### src/rtl/lsu_ctrl.sv
// lsu_ctrl: sequences one load/store at a time onto the io_lsu bus, with lane steering and a response timeout.
// Optional LSU_MISALIGN_SPLIT_EN: beat-crossing misaligned accesses run as two bus beats instead of erroring.
module lsu_ctrl #(
  parameter int unsigned XLEN    = 32,
  parameter int unsigned TIMEOUT = 255
) (
  input  logic              clock,
  input  logic              reset,
  input  logic              req_valid,
  output logic              req_ready,
  input  logic              req_wen,
  input  logic [1:0]        req_size,
  input  logic              req_signed,
  input  logic [XLEN-1:0]   req_addr,
  input  logic [XLEN-1:0]   req_wdata,
  output logic              resp_valid,
  output logic [XLEN-1:0]   resp_rdata,
  output logic              resp_err,
  output logic              io_lsu_reqValid,
  output logic [XLEN-1:0]   io_lsu_addr,
  output logic [1:0]        io_lsu_size,
  output logic              io_lsu_wen,
  output logic [XLEN-1:0]   io_lsu_wdata,
  output logic [XLEN/8-1:0] io_lsu_wmask,
  input  logic              io_lsu_respValid,
  input  logic [XLEN-1:0]   io_lsu_rdata
);
  localparam int unsigned NB = XLEN / 8;
  localparam int unsigned LB = $clog2(NB);
  localparam int unsigned CW = (TIMEOUT > 1) ? $clog2(TIMEOUT) : 1;
  localparam logic [CW-1:0] TO_LAST = CW'((TIMEOUT == 0) ? 0 : TIMEOUT - 1);

  typedef enum logic [2:0] {S_IDLE, S_REQ, S_WAIT, S_RESP, S_ERR} state_t;

  state_t          state;
  logic [CW-1:0]   cnt;
  logic [LB-1:0]   off_q;
  logic [1:0]      size_q;
  logic            wen_q;
  logic            signed_q;

  // Request decode on the live inputs, used only in the accept cycle
  logic [LB-1:0]   req_off_c;
  logic [2:0]      amask_c;
  logic [7:0]      size_bytes_c;
  logic            illegal_c;
  logic            misal_c;
  logic            bad_c;
  logic [XLEN-1:0] lane_wdata_c;
  logic [NB-1:0]   lane_wmask_c;
  logic            more_beats_c;

  assign req_off_c = req_addr[LB-1:0];
  assign amask_c   = 3'((4'd1 << req_size) - 4'd1);
  assign misal_c   = |(req_addr[2:0] & amask_c);
  assign illegal_c = 32'(req_size) > LB;

  always_comb begin
    size_bytes_c = 8'h01;
    case (req_size)
      2'd0:    size_bytes_c = 8'h01;
      2'd1:    size_bytes_c = 8'h03;
      2'd2:    size_bytes_c = 8'h0F;
      default: size_bytes_c = 8'hFF;
    endcase
  end

`ifdef LSU_MISALIGN_SPLIT_EN
  logic            split_q;
  logic            second_q;
  logic [XLEN-1:0] lo_q;
  logic [XLEN-1:0] hi_wdata_q;
  logic [NB-1:0]   hi_wmask_q;
  logic            cross_c;
  logic [2*XLEN-1:0] wide_wdata_c;
  logic [2*NB-1:0]   wide_wmask_c;

  assign cross_c      = (32'(req_off_c) + (32'd1 << req_size)) > NB;
  assign bad_c        = illegal_c;
  assign wide_wdata_c = {XLEN'(0), req_wdata} << {req_off_c, 3'b000};
  assign wide_wmask_c = (2*NB)'(16'(size_bytes_c) << req_off_c);
  assign lane_wdata_c = wide_wdata_c[XLEN-1:0];
  assign lane_wmask_c = wide_wmask_c[NB-1:0];
  assign more_beats_c = split_q && !second_q;
`else
  assign bad_c        = illegal_c | misal_c;
  assign lane_wdata_c = req_wdata << {req_off_c, 3'b000};
  assign lane_wmask_c = NB'(16'(size_bytes_c) << req_off_c);
  assign more_beats_c = 1'b0;
`endif

  // Load extraction: shift the selected bytes down, then extend from the access width
  logic [XLEN-1:0] rd_shift_c;
  logic [XLEN-1:0] hi_mask_c;
  logic            sign_c;
  logic [XLEN-1:0] load_c;

`ifdef LSU_MISALIGN_SPLIT_EN
  assign rd_shift_c = XLEN'({second_q ? io_lsu_rdata : XLEN'(0),
                             second_q ? lo_q : io_lsu_rdata} >> {off_q, 3'b000});
`else
  assign rd_shift_c = io_lsu_rdata >> {off_q, 3'b000};
`endif
  assign hi_mask_c = {XLEN{1'b1}} << (7'd8 << size_q);

  always_comb begin
    sign_c = 1'b0;
    case (size_q)
      2'd0:    sign_c = rd_shift_c[7];
      2'd1:    sign_c = rd_shift_c[15];
      2'd2:    sign_c = rd_shift_c[31];
      default: sign_c = rd_shift_c[XLEN-1];
    endcase
    load_c = (rd_shift_c & ~hi_mask_c) | ((signed_q && sign_c) ? hi_mask_c : '0);
  end

  always_ff @(posedge clock or negedge reset) begin
    if (!reset) begin
      state           <= S_IDLE;
      cnt             <= '0;
      off_q           <= '0;
      size_q          <= '0;
      wen_q           <= 1'b0;
      signed_q        <= 1'b0;
      req_ready       <= 1'b1;
      resp_valid      <= 1'b0;
      resp_rdata      <= '0;
      resp_err        <= 1'b0;
      io_lsu_reqValid <= 1'b0;
      io_lsu_addr     <= '0;
      io_lsu_size     <= '0;
      io_lsu_wen      <= 1'b0;
      io_lsu_wdata    <= '0;
      io_lsu_wmask    <= '0;
`ifdef LSU_MISALIGN_SPLIT_EN
      split_q         <= 1'b0;
      second_q        <= 1'b0;
      lo_q            <= '0;
      hi_wdata_q      <= '0;
      hi_wmask_q      <= '0;
`endif
    end else begin
      io_lsu_reqValid <= 1'b0;
      resp_valid      <= 1'b0;
      case (state)
        S_IDLE: begin
          if (req_valid) begin
            req_ready <= 1'b0;
            off_q     <= req_off_c;
            size_q    <= req_size;
            wen_q     <= req_wen;
            signed_q  <= req_signed;
            if (bad_c) begin
              state      <= S_ERR;
              resp_valid <= 1'b1;
              resp_err   <= 1'b1;
              resp_rdata <= '0;
            end else begin
              state           <= S_REQ;
              io_lsu_reqValid <= 1'b1;
              io_lsu_addr     <= {req_addr[XLEN-1:LB], LB'(0)};
              io_lsu_size     <= 2'(LB);
              io_lsu_wen      <= req_wen;
              io_lsu_wdata    <= req_wen ? lane_wdata_c : '0;
              io_lsu_wmask    <= req_wen ? lane_wmask_c : '0;
`ifdef LSU_MISALIGN_SPLIT_EN
              split_q    <= cross_c;
              second_q   <= 1'b0;
              hi_wdata_q <= req_wen ? wide_wdata_c[2*XLEN-1:XLEN] : '0;
              hi_wmask_q <= req_wen ? wide_wmask_c[2*NB-1:NB] : '0;
`endif
            end
          end
        end
        // A response in the REQ cycle itself is taken (zero-wait bus)
        S_REQ, S_WAIT: begin
          if (io_lsu_respValid) begin
            cnt <= '0;
            if (more_beats_c) begin
`ifdef LSU_MISALIGN_SPLIT_EN
              state           <= S_REQ;
              second_q        <= 1'b1;
              lo_q            <= io_lsu_rdata;
              io_lsu_reqValid <= 1'b1;
              io_lsu_addr     <= io_lsu_addr + XLEN'(NB);
              io_lsu_wdata    <= hi_wdata_q;
              io_lsu_wmask    <= hi_wmask_q;
`endif
            end else begin
              state      <= S_RESP;
              resp_valid <= 1'b1;
              resp_err   <= 1'b0;
              resp_rdata <= wen_q ? '0 : load_c;
            end
          end else if ((state == S_WAIT) && (TIMEOUT != 0) && (cnt == TO_LAST)) begin
            cnt        <= '0;
            state      <= S_ERR;
            resp_valid <= 1'b1;
            resp_err   <= 1'b1;
            resp_rdata <= '0;
          end else begin
            if (state == S_WAIT) cnt <= cnt + CW'(1);
            state <= S_WAIT;
          end
        end
        S_RESP, S_ERR: begin
          state      <= S_IDLE;
          req_ready  <= 1'b1;
          resp_err   <= 1'b0;
          resp_rdata <= '0;
`ifdef LSU_MISALIGN_SPLIT_EN
          second_q   <= 1'b0;
          split_q    <= 1'b0;
`endif
        end
        default: begin
          state     <= S_IDLE;
          req_ready <= 1'b1;
        end
      endcase
    end
  end
endmodule

### config.mk
export PLATFORM = asap7
export DESIGN_NAME = lsu_ctrl
export DESIGN_NICKNAME = d
export VERILOG_FILES = /design/src/rtl/lsu_ctrl.sv
export SDC_FILE = /design/constraint.sdc
export NUM_CORES = 1
export LEC_CHECK = 0
export BUFFER_PORTS_ARGS = -buffer_cell BUFx2_ASAP7_75t_R
export CAP_MARGIN = 0
export CELL_PAD_IN_SITES_DETAIL_PLACEMENT = 1
export CELL_PAD_IN_SITES_GLOBAL_PLACEMENT = 2
export CORE_MARGIN = 1
export CORE_UTILIZATION = 34
export CORNER = WC
export DETAILED_ROUTE_END_ITERATION = 7
export PLACE_DENSITY_LB_ADDON = 0.1
export SYNTH_ARGS = -nofsm -noshare
export SYNTH_HDL_FRONTEND = slang
export SYNTH_SLANG_ARGS = --single-unit
export TNS_END_PERCENT = 100
### constraint.sdc
# times in ps, capacitances in fF
create_clock -name clock -period 590 [get_ports clock]
set_clock_uncertainty 5 [all_clocks]
set_input_delay 29.5 -clock clock [delete_from_list [all_inputs] [get_ports clock]]
set_output_delay 29.5 -clock clock [all_outputs]
set_load 0.5 [all_outputs]
==> impl_metrics.json, run 1 <==
{
  "status": "completed",
  "maxCapViolCount": 0,
  "ff2ff_setup_slack_ps": 35,
  "avgRoutedWirePerCell_um": 2.06,
  "nNetsFinal": 1318,
  "avgSynthCellArea_um2": 0.134,
  "postRouteAntennaNets": 0,
  "ys_types": 37,
  "postSynth.asyncResetShare_pct": 100,
  "wl_m4_um": 239,
  "synthFlopType": "DFFASRHQNx1",
  "power_density_nw_per_um2": 6660,
  "r2r-start": "state[0]",
  "grt_overflow": 0,
  "cts_buffer_depth": 2,
  "rows": 62,
  "cp-endpoint": "io_lsu_wdata[7]",
  "die_y_um": 18.9,
  "finalMaxSlewViolations": 0,
  "drive_gt1_share_pct": 46.3,
  "syn_to_final_growth_pct": 41.4,
  "grt_pass1_wl_um": 4310,
  "wirelength_um": 2790,
  "numCtsBuffers": 17,
  "die-width_um": 18.9,
  "yosysSeqAreaShare_pct": 47.2,
  "synth_cells": 724,
  "drtIter0Drc": 176,
  "cp-end-kind": "flip-flop",
  "r2r-end": "io_lsu_wdata[7]",
  "path_max_fanout": 64,
  "drc": 0,
  "placed_area_um2": 118,
  "postCtsSetupBuffers": 0,
  "insertedDiodeCount": 0,
  "cts_tree": "done",
  "cts-hold-fix-buffers": 175,
  "coreArea_um2": 282,
  "wirelength_m2_um": 1140,
  "startpoint": "state[0]",
  "track_usage_pct": 9.50,
  "firstDrtPassIters": 4,
  "ys_ff_latch": 121,
  "grt_setup_unrepaired": "false",
  "synth_warnings": 1,
  "worstMarginPinSlew_ps": 270,
  "fmax_ghz": 1.80,
  "cts-root-buf": "BUFx4",
  "clk-insertion-delay-late_ps": 124,
  "synth_top_area_share_pct": 47.2,
  "synth_top_area_cell": "DFFASRHQNx1",
  "hold_violations": 0,
  "synth.area.top_cells": "DFFASRHQNx1, AO21x1, AND3x1",
  "min-delay-path-class": "input pin to flip-flop",
  "start_util_pct": 34.4,
  "cp-start-kind": "flip-flop",
  "tns_ps": 0,
  "critPathRequiredTime_ps": 677,
  "grt_max_degree": 65,
  "p_leak_uw": 1.47,
  "wl_m3_um": 1300,
  "grt_pass1_vias": 8238,
  "nFillCells": 2072,
  "post-route-min-period_ps": 555,
  "path_clk_slew_ps": 24,
  "critical_path_class": "flip-flop to flip-flop",
  "design_area_um2": 137,
  "max_slew_margin_pct": 15.6,
  "h-tree-depth": 4,
  "ir_drop_v": 0.00190,
  "port_buffers": 207,
  "setup_viol": 0,
  "io-pin-count": 211,
  "p_total_uw": 914,
  "cts_sinks": 121,
  "worstPathArrival_ps": 642,
  "vias_per_cell": 6.28,
  "netlist_area_um2": 97.1,
  "hpwlAfterDp_um": 1920,
  "final.period_utilization_pct": 94.1,
  "die-area_um2": 357,
  "r2r_cells": 6,
  "via_count": 8487,
  "place.gp.congestion": 0.545
}
-- synth_stat cells, types with 2 or more instances --
cell type	count
OAI22x1	2
OA21x2	8
NAND2x1	18
BUFx2	43
AND3x1	71
AOI21x1	9
AO21x1	121
AND2x2	65
OA211x2	25
OR2x2	12
OR3x1	11
BUFx6f	5
XOR2x2	3
AND5x1	2
INVx1	138
OAI21x1	7
AO22x1	23
NOR2x1	2
BUFx3	2
AO221x1	2
DFFASRHQNx1	121
AO221x2	16
AND4x1	4
-- critical path, stage by stage, from the launching register on --
cell and delay [ps]:
DFFASRHQNx1 149, AND3x1 53, AND2x2 39, NAND2x1 24, BUFx3 112, AO22x1 79
BUFx2 30
-- cell usage in the layout (no fill, tap or decap), types with 2 or more instances in the layout --
cell          instances
AND4x1                4
XOR2x2                3
OR2x2                12
TIEHIx1             121
AO221x2              16
CKINVDCx6p67          2
CKINVDCx5p33          3
DFFASRHQNx1         121
AO221x1               2
AND5x1                2
NAND2x1              18
BUFx10               16
AO22x1               23
AOI21x1               9
INVx1               137
INVx4                 3
TIELOx1               3
OAI21x1               7
BUFx2               393
INVx6                 2
OA211x2              25
AND2x2               65
AND3x1               71
NOR2x1                2
OAI22x1               2
INVx5                 3
OR3x1                11
OA21x2                8
BUFx3                 5
AO21x1              121
-- cells by family (layout without fill, tap and decap cells) --
kind of cell	count (synthesis)	count (layout)	share of synthesized area (%)
and+or+nand+nor	189	189	17.3
other	2	124	0.0901
buffers and inverters	189	570	10.6
DFF	121	121	47.2
xor gates and xnor gates	4	4	0.661
AOI/OAI and AO/OA	219	219	24.2
-- per-stage QoR --
step,worst slack (ps),instances,hold slack [ps],utilization (%)
final,34.8,1351,5.25,48.7
after global routing,18.1,1351,1.55,48.7
after CTS,49.4,1351,1.34,48.7
after detailed placement,73.1,1144,64.5,42.0
after global placement,76.5,1144,63.0,42.0
after floorplan,131,846,-18.3,-
-- how the worst min path moves through the flow --
stage	to	slack, ps	startpoint	cells after the start
global route	off_q[0]	2	req_addr[0]	4
finish	cnt[5]	5	io_lsu_respValid	4
floorplan	req_ready	-18	reset	0
CTS	resp_rdata[17]	1	io_lsu_rdata[25]	4
detailed placement	io_lsu_wdata[2]	65	req_wdata[2]	2
global placement	io_lsu_wdata[0]	63	req_wdata[0]	2
-- registers in the layout, indices dropped and copies added, names as in the netlist, 2 cells and up --
register / flops
resp_rdata: 32
io_lsu_wdata: 32
off_q: 2
size_q: 2
io_lsu_addr: 30
cnt: 8
state: 3
io_lsu_wmask: 4
-- metal layers --
layer / share of wire (%) / up-vias / global-route usage, %
M2: 41 / 4662 / 21.6
M3: 47 / 448 / 18.4
M4: 8.6 / 116 / 3.79
M5: 3.7 / 0 / 2.87
M1: - / 3261 / -
M7: 0 / - / 0
M6: 0 / 0 / 0
-- report_power, final --
| group | total, uW | switching (uW) | internal [uW] |
|---|---|---|---|
| combinational | 407 | 194 | 212 |
| clock | 206 | 99.0 | 107 |
| sequential | 300 | 36.0 | 264 |
| total | 914 | 329 | 583 |
-- area by class of cell --
class	instances	area, um2	area share [%]
inverters	138	6.05	4.41
repair buffers	400	29.4	21.4
multi-input cells	412	40.9	29.8
well taps	124	3.62	2.63
clock inverters	15	2.68	1.95
flip-flops and latches	121	45.9	33.4
clock buffers	17	3.37	2.45
tie cells	124	5.42	3.95
Note: power is estimated with default switching activity, not from simulation.
==> run 2, diff against run 1 <==
--- a/config.mk
+++ b/config.mk
@@ -13,7 +13,7 @@
 export CORE_UTILIZATION = 34
 export CORNER = WC
 export DETAILED_ROUTE_END_ITERATION = 7
-export PLACE_DENSITY_LB_ADDON = 0.1
+export PLACE_DENSITY_LB_ADDON = 0.2
 export SYNTH_ARGS = -nofsm -noshare
 export SYNTH_HDL_FRONTEND = slang
 export SYNTH_SLANG_ARGS = --single-unit
==> run 2 against run 1 <==
  * Routed wire length up 2.5%
  * Total power increased by 0.80%
  * Sequential cell count stayed put
  * Clock power up 2%
  * Maximum frequency rose by 2.2%
  * Cell count barely moved
  * Core utilization down 0.23 points
  * Critical path depth stayed put
  * Die area unchanged
  * Register-to-register slack improved by 12 ps
  * Worst hold slack lost 2.2 ps
  * Critical path type unchanged
  * Largest power group unchanged
  * Highest routed layer unchanged
==> impl_metrics.json, run 2 (synthesis results as in run 1) <==
{
  "path_clk_slew_ps": 23,
  "worstMarginPinSlew_ps": 235,
  "fin_cells": 1352,
  "power_density_nw_per_um2": 6740,
  "cts_sinks": 121,
  "swShare_pct": 34.8,
  "port_buffers": 207,
  "max_slew_margin_pct": 26.5,
  "hpwlAfterDp_um": 1930,
  "syn_to_final_growth_pct": 40.7,
  "p_sw_uw": 320,
  "p_int_uw": 599,
  "drc": 0,
  "wl_m3_um": 1370,
  "top_regs": "io_lsu_wdata: 32 flops, resp_rdata: 32 flops, io_lsu_addr: 30 flops",
  "fmax_ghz": 1.84,
  "critPathRequiredTime_ps": 676,
  "drtIter0Drc": 223,
  "wl_m4_um": 244,
  "via_count": 8581,
  "whs_path_depth": 4,
  "grt_pass1_vias": 8277,
  "vias_per_cell": 6.35,
  "die-width_um": 18.9,
  "critical_path_class": "flip-flop to flip-flop",
  "fin_ws_ps": 46.7,
  "rows": 62,
  "cts_tree": "done",
  "postRouteAntennaNets": 0,
  "h-tree-depth": 4,
  "multi_input_area_um2": 40.9,
  "die-area_um2": 357,
  "final.period_utilization_pct": 92.1,
  "comb_power_share_pct": 44.8,
  "startpoint": "state[2]",
  "cp_slowest_cell": "BUFx3",
  "slowest_delay_ps": 123,
  "finalMaxSlewViolations": 0,
  "area.sequential_um2": 45.9,
  "p_seq_share_pct": 32.3,
  "numCtsBuffers": 17,
  "cts_buffer_depth": 2,
  "wirelength_um": 2860,
  "r2r-start": "state[2]",
  "grt_pass1_wl_um": 4420,
  "post-route-min-period_ps": 543,
  "place.gp.congestion": 0.552,
  "grt_max_degree": 69,
  "maxCapViolCount": 0,
  "firstDrtPassIters": 4,
  "crit_buf_inv": 2,
  "grt_setup_unrepaired": "false",
  "ir_drop_v": 0.00228,
  "path_max_fanout": 64,
  "setup_viol": 0,
  "dr.max_layer_used": "M5",
  "ff2ff_setup_slack_ps": 47,
  "mostFrequentLayoutCells": "BUFx2, INVx1, AO21x1, DFFASRHQNx1, TIEHIx1",
  "p_total_uw": 921,
  "cp-endpoint": "io_lsu_wdata[3]",
  "drive_gt1_share_pct": 46.3,
  "cp-start-kind": "flip-flop",
  "coreArea_um2": 282,
  "pre_cts_slack_ps": 72.3,
  "dp_cells": 1142,
  "wirelength_m2_um": 1120,
  "grt_overflow": 0,
  "die_y_um": 18.9,
  "avgRoutedWirePerCell_um": 2.11,
  "status": "completed",
  "r2r-end": "io_lsu_wdata[3]",
  "p_leak_uw": 1.48,
  "tns_ps": 0,
  "r2r_cells": 6,
  "insertedDiodeCount": 0,
  "nFillCells": 2067,
  "cts-root-buf": "BUFx4",
  "fin_util_pct": 48.4,
  "p_clk_share_pct": 22.9,
  "io-pin-count": 211,
  "final_common_cell": "BUFx2",
  "min-delay-path-class": "input pin to flip-flop",
  "hold_violations": 0,
  "clk-insertion-delay-late_ps": 122,
  "track_usage_pct": 9.72,
  "worstPathCellList": "AND3x1, AND2x2, NAND2x1, BUFx3, AO22x1, BUFx2",
  "worstPathArrival_ps": 629,
  "cp-end-kind": "flip-flop",
  "worst-path-stages": 6,
  "start_util_pct": 34.4,
  "path_delay_family": "buffers and inverters",
  "nNetsFinal": 1319
}
-- run 2: changes by cell type in the layout (fill, tap and decap cells not counted), sizes merged --
cell,change
CKINVDC,-5
BUF,+5
INV,+1
-- run 2: worst register-to-register path, stage by stage, from the launching register on --
cell and delay [ps]:
DFFASRHQNx1 123, AND3x1 70, AND2x2 49, NAND2x1 24
BUFx3 123, AO22x1 86, BUFx2 31
-- run 2: routing by layer --
layer  global-route usage [%]  vias up
M7                          0        -
M6                          0        0
M5                       3.20        0
M4                       4.19      121
M3                       19.1      449
M2                       21.2     4748
M1                          -     3263
-- run 2: final cells by class --
| type | count | area share [%] |
|---|---|---|
| tap | 124 | 2.65 |
| multi-input combinational | 412 | 29.9 |
| inverter | 138 | 4.43 |
| tie | 124 | 3.97 |
| clock inverter | 11 | 0.768 |
| clock buffer | 21 | 3.02 |
| sequential | 121 | 33.6 |
| timing repair buffer | 401 | 21.7 |
-- run 2: how the worst min path moves through the flow --
stage                           from         endpoint
global route        io_lsu_rdata[31]   resp_rdata[31]
finish              io_lsu_respValid           cnt[5]
detailed placement      req_wdata[1]  io_lsu_wdata[1]
global placement        req_wdata[1]  io_lsu_wdata[1]
floorplan                      reset        req_ready
CTS                 io_lsu_rdata[25]   resp_rdata[25]
-- run 2: per-stage QoR --
stage / cell area [um2] / hold WS, ps
detailed placement: 118 / 63.6
finish: 137 / 3.02
floorplan: 102 / -18.3
CTS: 136 / 0.373
global placement: 118 / 63.3
global route: 137 / 0.322
-- run 2: power groups by stage --
stage                     registers (uW)  clock network (uW)  logic (uW)
after global routing                 302                 220         439
after CTS                            298                 213         415
after detailed placement             301                   0         388
final                                298                 211         412
after floorplan                      292                   0         290
after global placement               300                   0         387
-- run 2: what timing repair did --
| action | in CTS | in global routing |
|---|---|---|
| setup endpoints to repair | 0 | 0 |
| setup buffers | 0 | 0 |
| hold endpoints to repair | 163 | 3 |
| hold buffers | 175 | 3 |
==> run 3, diff against run 2 <==
--- a/config.mk
+++ b/config.mk
@@ -14,6 +14,8 @@
 export CORNER = WC
 export DETAILED_ROUTE_END_ITERATION = 7
 export PLACE_DENSITY_LB_ADDON = 0.2
+export REMOVE_ABC_BUFFERS = 1
+export SLEW_MARGIN = 30
 export SYNTH_ARGS = -nofsm -noshare
 export SYNTH_HDL_FRONTEND = slang
 export SYNTH_SLANG_ARGS = --single-unit
==> run 3 against run 2 <==
  * Core utilization decreased by 0.20 points
  * Worst hold slack got worse by 1.8 ps
  * Non-clock buffer count down 4
  * Maximum frequency up 4.4%
  * Register-to-register slack gained 23 ps
  * First-iteration DRC count down 24%
  * Clock power fell by 2%
  * Cell count decreased by 0.44%
  * Setup slack gained 23 ps
  * Combinational power decreased by 1%
  * Global-route usage down 0.22 points
  * Sequential power is essentially flat
  * Critical endpoint is now signed_q
  * Largest cell class unchanged
  * Largest power group unchanged
==> impl_metrics.json, run 3 (synthesis results as in run 1) <==
{
  "h-tree-depth": 4,
  "finalMaxSlewViolations": 0,
  "p_leak_uw": 1.46,
  "firstDrtPassIters": 4,
  "fmax_ghz": 1.92,
  "cts_sinks": 121,
  "path_clk_slew_ps": 22,
  "coreArea_um2": 282,
  "r2r-end": "signed_q",
  "whs_path_depth": 4,
  "fin_cells": 1346,
  "hpwlAfterDp_um": 1860,
  "cp-start-kind": "flip-flop",
  "avgRoutedWirePerCell_um": 2.07,
  "top_regs": "io_lsu_wdata: 32 flops, resp_rdata: 32 flops, io_lsu_addr: 30 flops",
  "ff2ff_setup_slack_ps": 70,
  "nNetsFinal": 1315,
  "cts_tree": "done",
  "tns_ps": 0,
  "drc": 0,
  "p_clk_share_pct": 22.6,
  "min_to": "cnt[6]",
  "vias_per_cell": 6.38,
  "grt_pass1_wl_um": 4340,
  "power_density_nw_per_um2": 6700,
  "mostFrequentLayoutCells": "BUFx2, INVx1, AO21x1, DFFASRHQNx1, TIEHIx1",
  "setup_viol": 0,
  "place.gp.congestion": 0.543,
  "insertedDiodeCount": 0,
  "r2r-start": "state[1]",
  "status": "completed",
  "ir_drop_v": 0.00208,
  "grt_max_degree": 67,
  "path_max_fanout": 34,
  "critical_path_class": "flip-flop to flip-flop",
  "worstPathArrival_ps": 626,
  "p_int_uw": 602,
  "min-delay-start": "io_lsu_respValid",
  "critPathRequiredTime_ps": 696,
  "die_y_um": 18.9,
  "hold_violations": 0,
  "maxCapViolCount": 0,
  "cp-end-kind": "flip-flop",
  "nFillCells": 2078,
  "grt_setup_unrepaired": "false",
  "min-delay-path-class": "input pin to flip-flop",
  "rows": 62,
  "r2r_cells": 6,
  "drtIter0Drc": 170,
  "drive_gt1_share_pct": 46.1,
  "io-pin-count": 211,
  "post-route-min-period_ps": 520,
  "start_util_pct": 34.4,
  "grt_pass1_vias": 8277,
  "final_common_cell": "BUFx2",
  "clk-insertion-delay-late_ps": 123,
  "wirelength_um": 2790,
  "comb_power_share_pct": 44.6,
  "die-area_um2": 357,
  "grt_overflow": 0,
  "p_seq_share_pct": 32.8,
  "cts_buffer_depth": 2,
  "worstMarginPinSlew_ps": 203,
  "syn_to_final_growth_pct": 40.1,
  "numCtsBuffers": 17,
  "p_sw_uw": 308,
  "dp_cells": 1143,
  "postRouteAntennaNets": 0,
  "via_count": 8587,
  "final.period_utilization_pct": 88.2,
  "swShare_pct": 33.8,
  "max_slew_margin_pct": 36.7,
  "cts-root-buf": "BUFx4",
  "die-width_um": 18.9,
  "port_buffers": 207,
  "track_usage_pct": 9.49
}
[run 3: routing by layer]
layer	GRT usage, %	wire, um	up-vias
M7	0	0	-
M5	3.24	122	2
M1	-	-	3253
M6	0	0	0
M4	3.94	243	120
M3	18.8	1330	465
M2	20.7	1090	4747
[run 3: worst max path at each step]
stage | startpoint | to
final | state[1] | signed_q
after CTS | state[1] | resp_rdata[24]
after detailed placement | state[1] | resp_rdata[24]
after global placement | state[1] | resp_rdata[16]
after global routing | state[1] | signed_q
after floorplan | state[0] | io_lsu_wmask[1]
[run 3: final cells by class]
type	count	area (um2)	area share, %
sequential	121	45.9	33.7
multi-input combinational	412	40.9	30.1
timing repair buffer	397	29.2	21.5
inverter	138	6.05	4.45
tie	124	5.42	3.99
clock buffer	25	4.62	3.40
tap	124	3.62	2.66
clock inverter	5	0.408	0.300
[run 3: what timing repair did]
item / 4_1_cts / 5_1_grt
endpoints found under the hold margin: 160 / 9
setup buffers: 0 / 0
hold buffers: 164 / 9
[run 3: per-stage QoR]
stage	utilization (%)	hold WS (ps)	area (um2)	total power, uW	worst slack, ps
6_report	48.2	1.21	136	912	69.8
5_1_grt	48.2	0.743	136	952	47.7
4_1_cts	48.0	0.00969	135	918	69.4
3_5_place_dp	42.0	63.4	118	689	74.2
3_3_place_gp	42.0	62.6	118	688	82.6
2_1_floorplan	-	-18.3	98.2	551	-397
[run 3: power groups by stage]
stage	Combinational (uW)	Clock [uW]	Sequential (uW)
6_report	407	206	299
4_1_cts	410	209	299
3_5_place_dp	386	0	302
2_1_floorplan	245	0	306
5_1_grt	434	215	303
3_3_place_gp	387	0	302
[run 3: worst max-delay path, cell delays in order, from the launching register on]
cell and delay [ps]:
DFFASRHQNx1 133, AND3x1 69, AND2x2 41, BUFx2 103
INVx1 76, AO21x1 48, BUFx2 30
